**src/rtl/alu_arb_pkg.sv**
```systemverilog
// Shared definitions for the ALU request arbiter.
//   arb_state_e : arbiter FSM states
//   Ctrl*       : alu_32 control codes
//   Flag*       : bit positions inside resp_flags
//   idx_width() : width of a requester index (minimum 1 bit)
package alu_arb_pkg;

  typedef enum logic [2:0] {
    StIdle  = 3'd0,
    StIssue = 3'd1,
    StStart = 3'd2,
    StWait  = 3'd3,
    StResp  = 3'd4
  } arb_state_e;

  localparam logic [3:0] CtrlAnd  = 4'h0;
  localparam logic [3:0] CtrlOr   = 4'h1;
  localparam logic [3:0] CtrlAdd  = 4'h2;
  localparam logic [3:0] CtrlAddu = 4'h3;
  localparam logic [3:0] CtrlSub  = 4'h6;
  localparam logic [3:0] CtrlSlt  = 4'h7;
  localparam logic [3:0] CtrlNor  = 4'hC;

  localparam int unsigned FlagZero     = 0;
  localparam int unsigned FlagCout     = 1;
  localparam int unsigned FlagOverflow = 2;
  localparam int unsigned FlagInvalid  = 3;
  localparam int unsigned FlagTimeout  = 4;

  function automatic int unsigned idx_width(input int unsigned n);
    return (n > 2) ? $clog2(n) : 1;
  endfunction

endpackage

```
**src/rtl/rr_arbiter.sv**
```systemverilog
// Combinational round-robin picker.
//   req       : request vector
//   ptr       : highest-priority index this round
//   grant     : one-hot grant (all zero when no request)
//   grant_idx : encoded index of the grant
//   any       : at least one request present
module rr_arbiter
  import alu_arb_pkg::*;
#(
  parameter int unsigned NUM_REQ = 2,
  localparam int unsigned IdxW = idx_width(NUM_REQ)
) (
  input  logic [NUM_REQ-1:0] req,
  input  logic [IdxW-1:0]    ptr,
  output logic [NUM_REQ-1:0] grant,
  output logic [IdxW-1:0]    grant_idx,
  output logic               any
);

  always_comb begin
    int unsigned idx;
    idx       = 0;
    grant     = '0;
    grant_idx = '0;
    any       = 1'b0;
    // Scan from ptr upwards with wrap; first hit wins.
    for (int unsigned off = 0; off < NUM_REQ; off++) begin
      idx = (32'(ptr) + off) % NUM_REQ;
      if (!any && req[idx]) begin
        any        = 1'b1;
        grant[idx] = 1'b1;
        grant_idx  = IdxW'(idx);
      end
    end
  end

endmodule

```
**src/rtl/alu_request_arbiter.sv**
```systemverilog
// Shares one alu_32 among NUM_REQ requesters, one operation in flight.
// Sequence per op: IDLE (grant) -> ISSUE (operand setup) -> START (alu_start pulse)
// -> WAIT (until alu_finished) -> RESP (single-cycle tagged response).
// Optional feature macro: ALU_ARB_TIMEOUT_EN enables a WAIT-state watchdog that
// aborts after TIMEOUT_CYC cycles with resp_flags timeout bit set and result 0.
// Ports:
//   clk, reset (async active-high)
//   req_valid/req_a/req_b/req_control : packed per-requester request slices
//   req_ready                         : one-hot accept pulse
//   resp_valid/resp_id/resp_result/resp_flags : response broadcast,
//     flags = {timeout, invalid_ctrl, overflow, cout, zero}
//   alu_start/alu_input_a/alu_input_b/alu_control : toward alu_32
//   alu_finished/alu_result/alu_zero/alu_cout/alu_err_* : from alu_32
module alu_request_arbiter
  import alu_arb_pkg::*;
#(
  parameter int unsigned NUM_REQ     = 2,
  parameter int unsigned WORD_SIZE   = 32,
  parameter int unsigned TIMEOUT_CYC = 8,
  localparam int unsigned IdxW = idx_width(NUM_REQ)
) (
  input  logic                           clk,
  input  logic                           reset,
  input  logic [NUM_REQ-1:0]             req_valid,
  input  logic [NUM_REQ*WORD_SIZE-1:0]   req_a,
  input  logic [NUM_REQ*WORD_SIZE-1:0]   req_b,
  input  logic [NUM_REQ*4-1:0]           req_control,
  output logic [NUM_REQ-1:0]             req_ready,
  output logic                           resp_valid,
  output logic [IdxW-1:0]                resp_id,
  output logic [WORD_SIZE-1:0]           resp_result,
  output logic [4:0]                     resp_flags,
  output logic                           alu_start,
  output logic [WORD_SIZE-1:0]           alu_input_a,
  output logic [WORD_SIZE-1:0]           alu_input_b,
  output logic [3:0]                     alu_control,
  input  logic                           alu_finished,
  input  logic                           alu_zero,
  input  logic                           alu_cout,
  input  logic                           alu_err_overflow,
  input  logic                           alu_err_invalid_control,
  input  logic [WORD_SIZE-1:0]           alu_result
);

  if (NUM_REQ < 2 || NUM_REQ > 4 || TIMEOUT_CYC < 1 || TIMEOUT_CYC > 15) begin : g_bad_param
    $error("alu_request_arbiter: NUM_REQ must be 2..4 and TIMEOUT_CYC 1..15");
  end

  arb_state_e           state_q;
  logic [IdxW-1:0]      ptr_q;
  logic [IdxW-1:0]      id_q;
  logic [WORD_SIZE-1:0] a_q, b_q;
  logic [3:0]           ctrl_q;

  logic [NUM_REQ-1:0]   grant;
  logic [IdxW-1:0]      grant_idx;
  logic                 grant_any;
  logic [WORD_SIZE-1:0] sel_a, sel_b;
  logic [3:0]           sel_ctrl;
  logic [IdxW-1:0]      ptr_next;
  logic                 wd_expire;

  rr_arbiter #(
    .NUM_REQ(NUM_REQ)
  ) u_rr_arbiter (
    .req      (req_valid),
    .ptr      (ptr_q),
    .grant    (grant),
    .grant_idx(grant_idx),
    .any      (grant_any)
  );

  // Accept is only meaningful while idle; requests elsewhere are ignored.
  assign req_ready   = (state_q == StIdle) ? grant : '0;
  assign alu_input_a = a_q;
  assign alu_input_b = b_q;
  assign alu_control = ctrl_q;

  always_comb begin
    sel_a    = '0;
    sel_b    = '0;
    sel_ctrl = '0;
    for (int unsigned i = 0; i < NUM_REQ; i++) begin
      if (grant[i]) begin
        sel_a    = req_a[i*WORD_SIZE +: WORD_SIZE];
        sel_b    = req_b[i*WORD_SIZE +: WORD_SIZE];
        sel_ctrl = req_control[i*4 +: 4];
      end
    end
    ptr_next = (grant_idx == IdxW'(NUM_REQ - 1)) ? '0 : grant_idx + 1'b1;
  end

`ifdef ALU_ARB_TIMEOUT_EN
  logic [3:0] wd_q;

  // Counts consecutive WAIT cycles without alu_finished.
  always_ff @(posedge clk or posedge reset) begin
    if (reset) begin
      wd_q <= '0;
    end else if (state_q == StWait && !alu_finished) begin
      wd_q <= wd_q + 4'd1;
    end else begin
      wd_q <= '0;
    end
  end

  assign wd_expire = (state_q == StWait) && (wd_q == 4'(TIMEOUT_CYC - 1));
`else
  assign wd_expire = 1'b0;
`endif

  always_ff @(posedge clk or posedge reset) begin
    if (reset) begin
      state_q     <= StIdle;
      ptr_q       <= '0;
      id_q        <= '0;
      a_q         <= '0;
      b_q         <= '0;
      ctrl_q      <= '0;
      alu_start   <= 1'b0;
      resp_valid  <= 1'b0;
      resp_id     <= '0;
      resp_result <= '0;
      resp_flags  <= '0;
    end else begin
      case (state_q)
        StIdle: begin
          if (grant_any) begin
            a_q     <= sel_a;
            b_q     <= sel_b;
            ctrl_q  <= sel_ctrl;
            id_q    <= grant_idx;
            ptr_q   <= ptr_next;
            state_q <= StIssue;
          end
        end
        StIssue: begin
          alu_start <= 1'b1;
          state_q   <= StStart;
        end
        StStart: begin
          alu_start <= 1'b0;
          state_q   <= StWait;
        end
        StWait: begin
          if (alu_finished) begin
            resp_valid  <= 1'b1;
            resp_id     <= id_q;
            resp_result <= alu_result;
            resp_flags  <= {1'b0, alu_err_invalid_control, alu_err_overflow, alu_cout, alu_zero};
            state_q     <= StResp;
          end else if (wd_expire) begin
            resp_valid  <= 1'b1;
            resp_id     <= id_q;
            resp_result <= '0;
            resp_flags  <= 5'(1 << FlagTimeout);
            state_q     <= StResp;
          end
        end
        StResp: begin
          resp_valid <= 1'b0;
          state_q    <= StIdle;
        end
        default: begin
          alu_start  <= 1'b0;
          resp_valid <= 1'b0;
          state_q    <= StIdle;
        end
      endcase
    end
  end

endmodule

```
**config.mk**
```make
export PLATFORM = asap7
export DESIGN_NAME = alu_request_arbiter
export DESIGN_NICKNAME = d
export VERILOG_FILES = /design/src/rtl/alu_arb_pkg.sv /design/src/rtl/rr_arbiter.sv /design/src/rtl/alu_request_arbiter.sv
export SDC_FILE = /design/constraint.sdc
export NUM_CORES = 1
export LEC_CHECK = 0
export BUFFER_PORTS_ARGS = -buffer_cell BUFx2_ASAP7_75t_R
export CORE_MARGIN = 1.5
export CORE_UTILIZATION = 56
export CORNER = BC
export CTS_BUF_LIST = BUFx8_ASAP7_75t_R
export CTS_CLUSTER_DIAMETER = 8
export CTS_CLUSTER_SIZE = 28
export DETAILED_ROUTE_END_ITERATION = 16
export PLACE_DENSITY = 0.87
export SYNTH_ARGS = -nofsm -noshare
export SYNTH_HDL_FRONTEND = slang
export SYNTH_SLANG_ARGS = --single-unit
```
**constraint.sdc**
```tcl
# times in ps, capacitances in fF
create_clock -name clk -period 350 [get_ports clk]
set_clock_uncertainty 20 [all_clocks]
set_input_delay 0 -clock clk [delete_from_list [all_inputs] [get_ports clk]]
set_output_delay 0 -clock clk [all_outputs]
set_load 10 [all_outputs]
```
**asap7_excerpts/config.mk**
```make
# Some lines of asap7/config.mk
# The design's config.mk overrides what is set with ?=.
export DONT_USE_CELLS          = *x1p*_ASAP7* *xp*_ASAP7*
export DONT_USE_CELLS          += SDF* ICG*
export PLACE_DENSITY ?= 0.60
export MIN_ROUTING_LAYER       ?= M2
export MIN_CLK_ROUTING_LAYER   ?= M4
export MAX_ROUTING_LAYER       ?= M7
```
**asap7_excerpts/tech.lef**
```lef
# Some lines of asap7/lef/asap7_tech_1x_201209.lef
LAYER M2
  TYPE ROUTING ;
  DIRECTION HORIZONTAL ;
  WIDTH 0.018 ;
  PITCH 0.045 0.036 ;
END M2
LAYER M3
  TYPE ROUTING ;
  DIRECTION VERTICAL ;
  PITCH 0.036 ;
  WIDTH 0.018 ;
END M3
LAYER M4
  TYPE ROUTING ;
  DIRECTION HORIZONTAL ;
  PITCH 0.048 ;
  WIDTH 0.024 ;
END M4
LAYER M5
  TYPE ROUTING ;
  DIRECTION VERTICAL ;
  PITCH 0.048 ;
  WIDTH 0.024 ;
END M5
LAYER M6
  TYPE ROUTING ;
  DIRECTION HORIZONTAL ;
  PITCH 0.064 ;
  WIDTH 0.032 ;
END M6
LAYER M7
  TYPE ROUTING ;
  DIRECTION VERTICAL ;
  PITCH 0.064 ;
  WIDTH 0.032 ;
  TYPE ROUTING ;
  DIRECTION VERTICAL ;
END M7
# Some lines of asap7/lef/asap7sc7p5t_28_R_1x_220121a.lef
SITE asap7sc7p5t
  CLASS CORE ;
  SIZE 0.054 BY 0.270 ;
END asap7sc7p5t
```
**asap7_excerpts/setRC.tcl**
```tcl
# Some lines of asap7/setRC.tcl
# Resistance in kohm and capacitance in fF, per um of wire. Final timing uses extracted values instead.
set_layer_rc -layer M2 -resistance 4.62311E-02 -capacitance 1.84542E-01
set_layer_rc -layer M3 -resistance 3.63251E-02 -capacitance 1.53955E-01
set_layer_rc -layer M4 -resistance 2.03083E-02 -capacitance 1.89434E-01
set_layer_rc -layer M5 -resistance 1.93005E-02 -capacitance 1.71593E-01
set_layer_rc -layer M6 -resistance 1.18619E-02 -capacitance 1.76146E-01
set_layer_rc -layer M7 -resistance 1.25311E-02 -capacitance 1.47030E-01
set_wire_rc -signal -resistance 3.23151E-02 -capacitance 1.73323E-01
set_wire_rc -clock -resistance 5.13971E-02 -capacitance 1.44549E-01
```
**asap7_excerpts/cells.lib**
```liberty
/* Excerpt of the cell library that the flow read, with its values unchanged. It holds, for a
   selection of cell families, the type with the most total area after synthesis of run 1. It also
   covers part of the worst setup path after layout of run 1. Delay tables are given for some arcs
   of that path, cut to the rows and columns near its slews and loads. All files have the units and
   conditions of the first. Other cells, attributes and tables are omitted. */
/* asap7/lib/NLDM/asap7sc7p5t_AO_RVT_FF_nldm_211120.lib.gz */
library (asap7sc7p5t_AO_RVT_FF_nldm_211120) {
  delay_model : table_lookup;
  capacitive_load_unit (1,ff);
  leakage_power_unit : "1pW";
  time_unit : "1ps";
  voltage_unit : "1V";
  nom_temperature : 0;
  nom_voltage : 0.77;
  operating_conditions (PVT_0P77V_0C) {
    process : 1;
    temperature : 0;
    voltage : 0.77;
  }
  cell (AO21x1_ASAP7_75t_R) {
    area : 0.08748;
    leakage_power () {
      value : 82.0151;
    }
    pin (Y) {
      direction : output;
      function : "(A1 * A2) + (B)";
    }
    pin (A1) {
      direction : input;
      capacitance : 0.620008;
    }
    pin (A2) {
      direction : input;
      capacitance : 0.634173;
    }
    pin (B) {
      direction : input;
      capacitance : 0.634463;
    }
  }
}
/* asap7/lib/NLDM/asap7sc7p5t_INVBUF_RVT_FF_nldm_220122.lib.gz */
library (asap7sc7p5t_INVBUF_RVT_FF_nldm_211120) {
  lu_table_template (delay_template_7x7_x1) {
    variable_1 : input_net_transition;
    variable_2 : total_output_net_capacitance;
  }
  cell (BUFx2_ASAP7_75t_R) {
    area : 0.0729;
    pin (Y) {
      direction : output;
      function : "A";
      timing () {
        related_pin : "A";
        timing_sense : positive_unate;
        timing_type : combinational;
        cell_rise (delay_template_7x7_x1) {
          index_1 ("10, 20");
          index_2 ("5.76, 11.52");
          values ( \
            "20.7855, 28.5441", \
            "23.4934, 31.2509" \
          );
        }
      }
    }
    pin (A) {
      direction : input;
      capacitance : 0.577042;
    }
  }
  cell (BUFx3_ASAP7_75t_R) {
    area : 0.08748;
    pin (Y) {
      direction : output;
      function : "A";
      timing () {
        related_pin : "A";
        timing_sense : positive_unate;
        timing_type : combinational;
        cell_rise (delay_template_7x7_x1) {
          index_1 ("10, 20");
          index_2 ("23.04, 46.08, 92.16");
          values ( \
            "33.2555, 53.6453, 94.3518", \
            "35.9459, 56.3511, 97.0527" \
          );
        }
      }
    }
    pin (A) {
      direction : input;
      capacitance : 0.693513;
    }
  }
}
/* asap7/lib/NLDM/asap7sc7p5t_OA_RVT_FF_nldm_211120.lib.gz */
library (asap7sc7p5t_OA_RVT_FF_nldm_211120) {
  cell (OA31x2_ASAP7_75t_R) {
    area : 0.2187;
    leakage_power () {
      value : 137.086;
    }
    pin (Y) {
      direction : output;
      function : "(A1 * B1) + (A2 * B1) + (A3 * B1)";
    }
    pin (A1) {
      direction : input;
      capacitance : 0.976859;
    }
    pin (A2) {
      direction : input;
      capacitance : 0.981166;
    }
    pin (A3) {
      direction : input;
      capacitance : 1.15869;
    }
    pin (B1) {
      direction : input;
      capacitance : 0.556164;
    }
  }
}
/* asap7/lib/NLDM/asap7sc7p5t_SIMPLE_RVT_FF_nldm_211120.lib.gz */
library (asap7sc7p5t_SIMPLE_RVT_FF_nldm_250407) {
  lu_table_template (delay_template_7x7) {
    variable_1 : input_net_transition;
    variable_2 : total_output_net_capacitance;
  }
  cell (AND3x1_ASAP7_75t_R) {
    area : 0.08748;
    cell_leakage_power : 64.4823;
    leakage_power () {
      value : 64.4823;
    }
    pin (Y) {
      direction : output;
      function : "(A * B * C)";
      timing () {
        related_pin : "B";
        timing_sense : positive_unate;
        timing_type : combinational;
        cell_rise (delay_template_7x7) {
          index_1 ("80, 160, 320");
          index_2 ("0.72, 1.44");
          values ( \
            "26.2325, 28.9676", \
            "31.7725, 34.6854", \
            "39.2848, 42.629" \
          );
        }
      }
    }
    pin (A) {
      direction : input;
      capacitance : 0.653322;
    }
    pin (B) {
      direction : input;
      capacitance : 0.612447;
    }
    pin (C) {
      direction : input;
      capacitance : 0.645417;
    }
  }
}
/* asap7/lib/NLDM/asap7sc7p5t_SEQ_RVT_FF_nldm_220123.lib */
library (asap7sc7p5t_SEQ_RVT_FF_nldm_220123) {
  lu_table_template (delay_template_7x7) {
    variable_1 : input_net_transition;
    variable_2 : total_output_net_capacitance;
  }
  cell (DFFASRHQNx1_ASAP7_75t_R) {
    area : 0.37908;
    leakage_power () {
      value : 190.671;
    }
    pin (QN) {
      direction : output;
      function : "IQN";
      timing () {
        related_pin : "CLK";
        timing_sense : non_unate;
        timing_type : rising_edge;
        cell_rise (delay_template_7x7) {
          index_1 ("10, 20, 40");
          index_2 ("5.76, 11.52, 23.04");
          values ( \
            "57.5094, 74.0094, 104.727", \
            "60.2201, 76.7139, 107.432", \
            "64.1477, 80.6348, 111.372" \
          );
        }
      }
    }
    pin (CLK) {
      direction : input;
      capacitance : 0.503152;
    }
    pin (D) {
      direction : input;
      capacitance : 0.623429;
    }
    pin (RESETN) {
      direction : input;
      capacitance : 0.802909;
    }
    pin (SETN) {
      direction : input;
      capacitance : 1.16446;
    }
    ff (IQN,IQNN) {
      clear : "!SETN";
      clocked_on : "CLK";
      next_state : "!D";
      preset : "!RESETN";
    }
  }
}
```
==> Word level (Yosys, flattened, before mapping) <==
Index checks and enable logic that the tools add are counted.
{ "word_totals": {"rom_bits": 0, "out_inout_bits": 110, "inputBits": 177, "ramBits": 0, "latch_bits": 0, "mem_count": 0, "word_cells": 67, "reg_bits": 113} }
{ "classes": {"order_cmp": 4, "n_shift": 0, "eq_ne": 6, "reduce_logical": 11, "n_addsub": 2, "div": 0, "multipliers": 0, "n_bitwise": 2, "mux": 31} }
{ "op_table": {"columns": ["cell", "n"], "rows": [
  ["$mux 32", 5],
  ["$mux 1", 13],
  ["$pmux 3 s4", 1],
  ["$mux 4", 2],
  ["$reduce_and 2->1", 4],
  ["$eq 3x2->1 const B", 2],
  ["$mux 2", 3],
  ["$mux 3", 2],
  ["$reduce_or 3->1", 2],
  ["$mux 5", 1],
  ["$lt 1x2->1 const B", 2],
  ["$ne 2x2->1 const B", 2],
  ["$pmux 1 s2", 2],
  ["$eq 3x1->1 const B", 1],
  ["$eq 3x3->1 const B", 1],
  ["$logic_and 1x1->1", 3],
  ["$logic_not 3->1", 1],
  ["$add 1x1->1 const B", 2],
  ["$demux 1 s1", 2],
  ["$ge 1x1->1 const B", 2],
  ["$or 2x2->2", 1],
  ["$logic_not 1->1", 1],
  ["$not 1->1", 1]
]} }

==> Logic depth before layout (Yosys ltp) <==
Gate-level depths: netlist of run 1.
{ "depth": {"depth_word": 9, "depth_mapped": 7, "mapped_depth_nobuf": 3} }

==> Cells and area by module <==
A second synthesis of run 1 with hierarchy kept.
{ "hier_totals": {"hier_cells": 657, "hier_area_um2": 90.790} }
{ "by_module_without_submodules": {"columns": ["module", "cells_per_inst", "n_inst", "area_each_um2", "seq_area_each_um2"], "rows": [
  ["alu_request_arbiter", 652, 1, 90.323, 42.457],
  ["rr_arbiter", 5, 1, 0.467, 0.000]
]} }

==> Worst setup path before layout of run 1 <==
OpenSTA, ideal clock, no wires.
{ "synth_path": {"kind": "flip-flop to flip-flop", "start": "reg state_q[1]", "end": "reg id_q", "path_buffers": 1, "synth_period_minus_slack_ps": 193.8, "path_slack_ps": 156.2, "path_stages_with_launch": 5, "required_time_ps": 315.2, "t_arrival_ps": 159.1, "setup_time_ps": 14.8, "cell_sequence": "DFFASRHQNx1 AND3x1 BUFx2 AND3x1 AO21x1"} }
{ "synth_via": {"elab_chain_cells": 2} }
{ "synth_rtl": {"columns": ["item", "line_no", "rtl"], "rows": [
  ["from (decl)", "alu_request_arbiter.sv:49", "arb_state_e state_q;"],
  ["from (signal assigned)", "alu_request_arbiter.sv:114", "state_q <= StIdle;"],
  ["from (signal assigned)", "alu_request_arbiter.sv:134", "state_q <= StIssue;"],
  ["from (signal assigned)", "alu_request_arbiter.sv:139", "state_q <= StStart;"],
  ["$logic_not 3->1", "alu_request_arbiter.sv:126", "case (state_q)"],
  ["$reduce_and 2->1 (no line)", null, null],
  ["to (signal assigned)", "alu_request_arbiter.sv:132", "id_q <= grant_idx;"],
  ["to (decl)", "alu_request_arbiter.sv:51", "logic [IdxW-1:0] id_q;"]
]} }
No other way between the ends.
A chain may end at the register's enable or synchronous reset.

==> Final worst setup path of run 1 <==
{ "layout_path": {"start": "reg state_q[1]", "end": "out req_ready[0]"} }
{ "layout_via": {"elab_chain_cells": 2} }
{ "layout_rtl": {"columns": ["item", "line_no", "rtl"], "rows": [
  ["$logic_not 3->1", "alu_request_arbiter.sv:74", "assign req_ready = (state_q == StIdle) ? grant : '0;"],
  ["$mux 2", "alu_request_arbiter.sv:74", null],
  ["to (decl)", "alu_request_arbiter.sv:28", "output logic [NUM_REQ-1:0] req_ready,"]
]} }
No other way between the ends.

==> The excerpt's cells in the synthesized netlist of run 1 <==
{ "synth_cell_usage": {"columns": ["cell", "n", "total_area_um2"], "rows": [
  ["DFFASRHQNx1", 112, 42.457],
  ["OA31x2", 68, 14.872],
  ["AND3x1", 72, 6.299],
  ["AO21x1", 71, 6.211],
  ["BUFx2", 64, 4.666],
  ["BUFx3", 7, 0.612],
  ["types not in the excerpt (17)", 283, 24.115],
  ["total", 677, 99.231]
]} }

==> Worst setup path after layout of run 1, arc by arc <==
Loads are pin plus wire capacitance. Wire resistance can move a delay away from a plain table lookup.
{ "layout_launch": {"kind": "flip-flop to output port", "launch_clk_at_ps": 43.6} }
{ "layout_path_arcs": {"columns": ["cell", "arc", "edges", "input_wire_delay_ps", "input_slew_ps", "fanout", "load_fF", "cell_delay_ps", "t_out_ps"], "rows": [
  ["DFFASRHQNx1", "CLK->QN", "rise->rise", 0.0, 16.5, 19, 13.46, 80.5, 124.0],
  ["AND3x2", "B->Y", "rise->rise", 0.5, 90.6, 2, 3.42, 36.4, 160.9],
  ["BUFx3", "A->Y", "rise->rise", 0.3, 18.0, 71, 60.64, 57.5, 218.7],
  ["AND3x1", "B->Y", "rise->rise", 18.0, 147.2, 1, 1.17, 32.6, 269.4],
  ["BUFx2", "A->Y", "rise->rise", 0.1, 14.0, 1, 10.56, 27.1, 296.7]
]} }
{ "layout_capture": {"t_arrival_ps": 298.7, "required_time_ps": 330.0, "path_slack_ps": 31.3} }

==> reports/qor.yml, run 1 <==
logic_synthesis:
  ys_ff_latch: 112
  syn_avg_cell_area_sq_um: 0.147
  netlist_instances: 677
  ys_types: 23
  yosysSeqAreaShare_pct: 42.8
  syn_area_sq_um: 99.2
  synth.top_cell.area_share_pct: 42.8
  async_flop_share_pct: 100
  yosys_most_used_dff: "DFFASRHQNx1"
  yosysWarnings: 1
  synthTopCellsByArea: "DFFASRHQNx1 43%, OA31x2 15%, OA211x2 8.1%"
  synth_largest_area_cell: "DFFASRHQNx1"
timing:
  rsz0062_at_grt: "no"
  final_max_slew_viol_count: 0
  hold_violations: 29
  finalSetupViolations: 0
  period_needed_ps: 319
  fin_setup_tns_ps: 0
  relSlewSlack_pct: 20.3
  clock.fmax_mhz: 3140
  worst_pin_slew_ps: 255
  worst_hold_slack_ps: -15.5
  fin_crit_sh_pct: 91.1
worst_setup_path:
  arrival_ps: 299
  critPathRequiredTime_ps: 330
  cp-start-kind: "register"
  reg2reg_slack_ps: 50
  path_class: "reg -> out"
  cp_max_fo: 71
  critPathCaptureType: "output port"
  r2r_cells: 5
placement:
  dpl.hpwl_mm: 1.92
  portBuffers: 285
  gp_routability_congestion: 0.572
  placedCellCount: 1100
cts:
  cts-buffers-inserted: 9
  tritoncts: "done"
  h-tree-depth: 3
  cts_root_buf: "BUFx8"
  clk_path_buf_depth: 2
  ctsHoldBuffers: 224
  clk_latency_ps: 44
  clk_pin_slew_ps: 17
  ctsResizeCount: 0
  postCtsSetupBuffers: 0
  cts.sinks: 112
floorplan:
  ioPinCount: 287
  core_sq_um: 172
  die_area_sq_um: 266
  initial_core_util_pct: 57.6
  rows: 48
  die_h_um: 16.3
  die_w_um: 16.3
grt:
  grt_pass1_wl_mm: 4.84
  grt_use_total_pct: 14.2
  grt_overflow: 0
  grt_max_degree: 113
  grt_pass1_vias: 8968
final_layout:
  syn_to_final_growth_pct: 61.7
  stdcell_count: 1610
  antenna-diode-count: 0
  layout-drive-gt1-share_pct: 65.5
  nets: 1686
  fillerInstances: 467
detailed_routing:
  wl_m2_mm: 1.07
  totalWireLength_mm: 4.49
  vias: 12100
  drtIter0Drc: 326
  route.m4.wl_um: 752
  antenna_left: 0
  vias_per_cell: 7.54
  drc_errors: 0
  post_drt_wl_per_cell_um: 2.79
  wl_m3_mm: 2.26
  drtPass1Iterations: 4
pwr:
  power_leakage_nw: 79.5
  vdd_drop_max_v: 0.00827
  power.total_mw: 4.21
  p_per_area_nw_per_um2: 26200
min_path:
  holdPathStages: 4
  hold_path_class: "in -> reg"
status:
  violations: "negative hold slack"
  status: "finished, violations left"
run:
  max_cap_viol_count: 0
cell usage after synthesis (all sizes together), types with 3 or more instances:
library cell and count:
NAND2 3, AND3 72, AO21 71, OA211 69
OA31 68, OA21 39, INV 115, OR5 37
BUF 82, DFFASRHQN 112
final timing paths:
| kind | start | endpoint |
|---|---|---|
| min in group asynchronous | reset | alu_input_a[10] |
| max reg2reg | state_q[1] | alu_input_b[22] |
| max | state_q[1] | req_ready[0] |
| min reg2reg | resp_valid | resp_valid |
| min | req_b[18] | alu_input_b[18] |
| max in group asynchronous | reset | alu_input_b[11] |
cell usage in the layout, fill, tap and decap left out:
| cell type | count |
|---|---|
| AO32x2 | 1 |
| OA211x2 | 69 |
| OR3x1 | 1 |
| INVx5 | 4 |
| INVx1 | 114 |
| OA21x2 | 39 |
| TIEHIx1 | 112 |
| INVx2 | 1 |
| BUFx3 | 8 |
| NAND2x2 | 2 |
| BUFx2 | 779 |
| INVx3 | 2 |
| AO21x1 | 71 |
| AND3x1 | 71 |
| OR5x1 | 37 |
| AND4x1 | 1 |
| AND2x2 | 1 |
| BUFx6f | 5 |
| DFFASRHQNx1 | 112 |
| NAND2x1 | 1 |
| INVx4 | 1 |
| BUFx8 | 9 |
| OR2x2 | 1 |
| OA31x2 | 68 |
| TIELOx1 | 1 |
| AND3x2 | 1 |
| AOI21x1 | 1 |
| NOR2x1 | 1 |
metal layers:
layer	vias up	track usage (%)	part of all wire, %
M3	1741	29.5	50
M6	2	0	0
M4	320	5.57	17
M1	3960	-	-
M2	6111	28.0	24
M5	4	6.20	8.9
M7	-	0	0.16
worst max-delay path, cell delays in order, from the launching register on:
cell and delay, ps:
DFFASRHQNx1 80, AND3x2 36, BUFx3 58, AND3x1 33, BUFx2 27
flip-flops by register name, summed over array words and instances, names as in the netlist:
register and count:
ptr_q 1, resp_id 1, alu_control 4, id_q 1
resp_flags 4, resp_result 32, alu_input_a 32, state_q 3
alu_start 1, resp_valid 1, alu_input_b 32
where the power goes:
part	total [mW]	internal (mW)	switching [mW]
Sequential	1.01	0.882	0.124
Clock	0.321	0.131	0.190
Combinational	2.88	1.14	1.74
final cells by class:
type | count | area, sq um | area share [%]
Inverter | 115 | 5.04 | 3.14
Clock inverter | 7 | 0.642 | 0.400
Timing Repair Buffer | 792 | 58.2 | 36.3
Clock buffer | 9 | 1.57 | 0.981
Multi-Input combinational cell | 366 | 44.8 | 27.9
Tap cell | 96 | 2.80 | 1.74
Sequential cell | 112 | 42.5 | 26.5
Tie cell | 113 | 4.94 | 3.08
through the flow:
step	utilization (%)	worst slack, ps	area, sq um
6_report	93.2	31.3	160
5_1_grt	93.2	27.2	160
4_1_cts	81.8	35.7	141
3_5_place_dp	71.0	85.1	122
3_3_place_gp	71.0	85.7	122
2_1_floorplan	-	123	104
logic make-up (layout without fill, tap and decap cells):
| kind of cell | after synthesis | count (layout) | share of synthesized area (%) |
|---|---|---|---|
| other | 2 | 113 | 0.0882 |
| flip-flops | 112 | 112 | 42.8 |
| AO/OA/AOI/OAI | 249 | 249 | 33.6 |
| AND/OR/NAND/NOR | 117 | 117 | 11.5 |
| buffers and inverters | 197 | 923 | 12.0 |
Power figures use the tool's default switching activity.
==> run 2, diff against run 1 <==
==> constraint.sdc (replaced) <==
# times in ps, capacitances in fF
create_clock -name clk -period 350 [get_ports clk]
set_clock_uncertainty 20 [all_clocks]
set_input_delay 0 -clock clk [delete_from_list [all_inputs] [get_ports clk]]
set_output_delay 0 -clock clk [all_outputs]
set_load 5 [all_outputs]
==> reports/qor.yml, run 2 (same netlist as run 1, synthesis figures left out) <==
floorplan:
  core_sq_um: 172  # unchanged
  die_area_sq_um: 266  # unchanged
  rows: 48  # unchanged
  ioPinCount: 287  # unchanged
  die_w_um: 16.3  # unchanged
  initial_core_util_pct: 57.6  # unchanged
  die_h_um: 16.3  # unchanged
final_layout:
  layout_common_cells: "783 x BUFx2, 114 x INVx1, 112 x DFFASRHQNx1, 112 x TIEHIx1"
  antenna-diode-count: 0  # unchanged
  seq_area_sq_um: 42.5  # unchanged
  nets: 1694  # +0.47%
  multi_input_area_sq_um: 44.8  # unchanged
  layout-drive-gt1-share_pct: 65.6  # +0.18 points
  syn_to_final_growth_pct: 62.2
  fillerInstances: 443  # -5.1%
  final_common_cell: "BUFx2"
timing:
  fin_setup_tns_ps: 0  # unchanged
  finalSetupViolations: 0  # unchanged
  worst_pin_slew_ps: 181  # -74.5 ps
  worst_hold_slack_ps: -14.0  # +1.47 ps
  setup_slack_ps: 37.5  # +6.22 ps
  hold_violations: 12  # -59%
  rsz0062_at_grt: "no"
  final_max_slew_viol_count: 0  # unchanged
  period_needed_ps: 313  # -6.22 ps
  clock.fmax_mhz: 3200  # +2.0%
  fin_crit_sh_pct: 89.3  # -1.8 points
  relSlewSlack_pct: 43.6  # +23 points
worst_setup_path:
  arrival_ps: 293  # -6 ps
  crit_chain: "AND3x2 > BUFx3 > AND3x1 > BUFx2"
  cp-start-kind: "register"
  critPathRequiredTime_ps: 330  # about the same
  cp_max_fo: 71  # unchanged
  critPathCaptureType: "output port"
  path_class: "reg -> out"
  r2r_cells: 5  # unchanged
  reg2reg_from: "state_q[0]"
  worstReg2RegEnd: "alu_input_a[0]"
  reg2reg_slack_ps: 53  # +3 ps
  slowest_delay_ps: 77  # -3 ps
  crit_slowest_cell: "DFFASRHQNx1"
pwr:
  p_per_area_nw_per_um2: 23400  # -11%
  vdd_drop_max_v: 0.00885  # +7.1%
  power_leakage_nw: 79.9  # +0.44%
placement:
  dpl.hpwl_mm: 1.98  # +3.0%
  portBuffers: 285  # unchanged
  gp_routability_congestion: 0.572  # +0.10%
  pre_cts_ws_ps: 80.6  # -4.49 ps
detailed_routing:
  drc_errors: 0  # unchanged
  totalWireLength_mm: 4.53  # +0.91%
  vias_per_cell: 7.55  # +0.12%
  post_drt_wl_per_cell_um: 2.80  # +0.41%
  drtIter0Drc: 431  # +32%
  antenna_left: 0  # unchanged
  drtPass1Iterations: 5  # +1
  vias: 12200  # +0.62%
cts:
  cts-buffers-inserted: 9  # unchanged
  postCtsSetupBuffers: 0  # unchanged
  cts.sinks: 112  # unchanged
  ctsResizeCount: 0  # unchanged
  tritoncts: "done"
  clk_latency_ps: 43  # about the same
  h-tree-depth: 3  # unchanged
  cts_root_buf: "BUFx8"
  clk_pin_slew_ps: 18  # about the same
  clk_path_buf_depth: 2  # unchanged
grt:
  grt_max_degree: 72  # -36%
  grt_overflow: 0  # unchanged
  grt_pass1_wl_mm: 5.01  # +3.6%
  grt_use_total_pct: 14.9  # +0.74 points
  grt_pass1_vias: 9065  # +1.1%
min_path:
  hold_end: "alu_input_a[4]"
  hold_path_class: "in -> reg"
  min_from: "req_a[4]"
  holdPathStages: 4  # unchanged
status:
  violations: "negative hold slack"
  status: "finished, violations left"
run:
  max_cap_viol_count: 0  # unchanged
run 2: cell count changes in the layout (fill, tap and decap cells not counted), sizes merged:
cell  previous run  this run
BUF            801       809
run 2: worst max-delay path by stage:
stage | slack (ps) | from | endpoint | cells after the start
final | 37 | state_q[0] | req_ready[0] | 4
after global routing | 30 | state_q[0] | req_ready[0] | 4
after CTS | 48 | state_q[0] | req_ready[1] | 4
after detailed placement | 81 | state_q[1] | alu_input_b[15] | 4
after global placement | 80 | state_q[1] | alu_input_b[14] | 4
after floorplan | 123 | reset | alu_control[0] | 1
run 2: metrics by stage:
stage                     util (%)  hold slack (ps)  instance area [sq um]  total power [mW]  std cells
after global routing          93.5            -15.1                    161              3.81       1618
after global placement        71.2             5.10                    123              2.91       1104
after CTS                     82.1            -39.0                    141              3.47       1348
after floorplan                  -            -10.9                    104              2.55        788
final                         93.5            -14.0                    161              3.76       1618
after detailed placement      71.2             6.46                    123              2.94       1104
run 2: timing repair:
| item | CTS | global route |
|---|---|---|
| hold buffers | 228 | 270 |
| setup endpoints to repair | 0 | 0 |
| endpoints found under the hold margin | 158 | 156 |
run 2: cell type report:
cell class | instances | area share (%)
tap | 96 | 1.74
timing repair buffer | 800 | 36.5
multi-input combinational | 366 | 27.8
clock inverter | 7 | 0.353
clock buffer | 9 | 0.978
tie | 113 | 3.07
sequential | 112 | 26.4
inverter | 115 | 3.13
run 2: metal layers:
layer  vias up  part of all wire (%)  GRT usage [%]  wire length (um)
M7           -                     0              0                 0
M6           0                     0              0                 0
M4         418                    20           6.79               889
M5           2                    10           7.68               462
M2        5904                    22           28.8               986
M1        3976                     -              -                 -
M3        1913                    48           30.0              2190
run 2: power by group:
part / internal [mW] / total [mW] / switching (mW) / leakage [nW]
combinational: 1.14 / 2.45 / 1.30 / 64.5
sequential: 0.880 / 1.00 / 0.125 / 13.6
clock: 0.128 / 0.314 / 0.185 / 1.78
total: 2.15 / 3.76 / 1.61 / 79.9
run 2: critical path: cells and delay by family, from the launching register on:
family	cells	cell delay, ps
DFF	1	77
buffers and inverters	2	71
and+or+nand+nor	2	70
==> run 3, diff against run 2 <==
--- a/config.mk
+++ b/config.mk
@@ -14,6 +14,7 @@
 export CTS_CLUSTER_SIZE = 28
 export DETAILED_ROUTE_END_ITERATION = 16
 export PLACE_DENSITY = 0.87
+export RECOVER_POWER = 50
 export SYNTH_ARGS = -nofsm -noshare
 export SYNTH_HDL_FRONTEND = slang
 export SYNTH_SLANG_ARGS = --single-unit
==> reports/qor.yml, run 3 (same netlist as run 1, synthesis figures left out) <==
cts:
  ctsHoldBuffers: 228  # unchanged
  cts-buffers-inserted: 9  # unchanged
  cts.sinks: 112  # unchanged
  ctsResizeCount: 0  # unchanged
  h-tree-depth: 3  # unchanged
  postCtsSetupBuffers: 0  # unchanged
  tritoncts: "done"
  clk_pin_slew_ps: 18  # about the same
  clk_path_buf_depth: 2  # unchanged
  clk_latency_ps: 43  # about the same
  cts_root_buf: "BUFx8"
detailed_routing:
  drtPass1Iterations: 4  # -1
  totalWireLength_mm: 4.54  # +0.13%
  antenna_left: 0  # unchanged
  wl_m2_mm: 1.02  # +3.0%
  drc_errors: 0  # unchanged
  route.m4.wl_um: 851  # -4.3%
  vias: 12200  # -0.0082%
  vias_per_cell: 7.55  # about the same
  drtIter0Drc: 439  # +1.9%
  wl_m3_mm: 2.22  # +1.0%
  post_drt_wl_per_cell_um: 2.80  # +0.13%
floorplan:
  die_area_sq_um: 266  # unchanged
  initial_core_util_pct: 57.6  # unchanged
  die_w_um: 16.3  # unchanged
  die_h_um: 16.3  # unchanged
  core_sq_um: 172  # unchanged
  ioPinCount: 287  # unchanged
  rows: 48  # unchanged
pwr:
  intPower_mw: 2.15  # about the same
  p_per_area_nw_per_um2: 23400  # +0.13%
  power.share.clock_pct: 8.4  # about the same
  pwr-share-comb_pct: 64.9  # about the same
  power_leakage_nw: 79.8  # -0.10%
  seqPwrFrac_pct: 26.7  # about the same
  vdd_drop_max_v: 0.00886  # +0.15%
  power_switching_mw: 1.62  # +0.19%
  switching_share_pct: 42.9  # about the same
timing:
  worst_pin_slew_ps: 309  # +128 ps
  finalSetupViolations: 0  # unchanged
  fin_setup_tns_ps: 0  # unchanged
  relSlewSlack_pct: 3.56  # -40 points
  fin_crit_sh_pct: 89.9  # +0.64 points
  period_needed_ps: 315  # +2.23 ps
  final_max_slew_viol_count: 0  # unchanged
  rsz0062_at_grt: "no"
  clock.fmax_mhz: 3180  # -0.71%
  worst_hold_slack_ps: -14.3  # -0.308 ps
  hold_violations: 12  # unchanged
worst_setup_path:
  worstReg2RegEnd: "alu_input_a[0]"
  crit_slowest_cell: "DFFASRHQNx1"
  cp-start-kind: "register"
  cp-endpoint: "req_ready[0]"
  critPathRequiredTime_ps: 330  # about the same
  r2r_cells: 5  # unchanged
  reg2reg_slack_ps: 49  # -5 ps
  reg2reg_from: "state_q[0]"
  critPathCaptureType: "output port"
  arrival_ps: 295  # +2 ps
  cp_max_fo: 71  # unchanged
  crit_path_start: "state_q[0]"
  path_class: "reg -> out"
  crit_chain: "AND3x2 > BUFx3 > AND3x1 > BUFx2"
  slowest_delay_ps: 77  # about the same
final_layout:
  layout-drive-gt1-share_pct: 65.6  # -0.066 points
  nets: 1694  # unchanged
  final_common_cell: "BUFx2"
  layout_common_cells: "786 x BUFx2, 115 x INVx1, 112 x DFFASRHQNx1, 112 x TIEHIx1"
  antenna-diode-count: 0  # unchanged
  fillerInstances: 446  # +0.68%
  final_util_pct: 93.5  # about the same
  syn_to_final_growth_pct: 62.1  # about the same
run:
  max_cap_viol_count: 0  # unchanged
grt:
  grt_max_degree: 72  # unchanged
  grt_overflow: 0  # unchanged
  grt_pass1_wl_mm: 5.01  # unchanged
  grt_pass1_vias: 9065  # unchanged
  grt_use_total_pct: 14.9  # unchanged
placement:
  dpl.hpwl_mm: 1.98  # unchanged
  portBuffers: 285  # unchanged
  gp_routability_congestion: 0.572  # unchanged
min_path:
  hold_path_class: "in -> reg"
status:
  violations: "negative hold slack"
  status: "finished, violations left"
run 3: final cells by class:
type	count	area, sq um	share of cell area [%]
Multi-Input combinational cell	366	44.8	27.9
Tie cell	113	4.94	3.07
Sequential cell	112	42.5	26.4
Clock inverter	7	0.569	0.353
Inverter	115	5.03	3.13
Clock buffer	9	1.57	0.979
Tap cell	96	2.80	1.74
Timing Repair Buffer	800	58.7	36.5
run 3: worst max-delay path: cells and delay by family (launching register included):
kind | cells | cell delay [ps]
flip-flops | 1 | 77
buffers and inverters | 2 | 72
AND/OR/NAND/NOR | 2 | 70
run 3: metrics by stage:
| stage | instances | area [sq um] | hold slack (ps) | setup WS, ps | power [mW] |
|---|---|---|---|---|---|
| final | 1618 | 161 | -14.3 | 35.2 | 3.77 |
| after global routing | 1618 | 161 | -15.1 | 29.9 | 3.82 |
| after global placement | 1104 | 123 | 5.10 | 80.3 | 2.91 |
| after detailed placement | 1104 | 123 | 6.46 | 80.6 | 2.94 |
| after floorplan | 788 | 104 | -10.9 | 123 | 2.55 |
| after CTS | 1348 | 141 | -39.0 | 48.3 | 3.47 |
run 3: how the worst min path moves through the flow:
| stage | to | startpoint | depth (start not counted) |
|---|---|---|---|
| final | alu_input_a[4] | req_a[4] | 4 |
| after global routing | alu_input_a[14] | req_a[14] | 4 |
| after CTS | alu_input_b[0] | req_b[32] | 3 |
| after detailed placement | state_q[0] | alu_finished | 3 |
| after global placement | state_q[0] | alu_finished | 3 |
| after floorplan | state_q[0] | alu_finished | 2 |
run 3: per-layer routing:
metal	track usage (%)	share of wire [%]
M4	6.79	19
M5	7.68	10
M2	28.8	22
M3	30.0	49
M7	0	0
M6	0	0
run 3: power by group through the flow:
stage	Clock (mW)	Combinational (mW)	Sequential, mW
2_1_floorplan	0	1.58	0.973
3_3_place_gp	0	1.92	0.987
3_5_place_dp	0	1.94	0.993
4_1_cts	0.302	2.18	0.981
5_1_grt	0.321	2.48	1.01
6_report	0.315	2.45	1.01
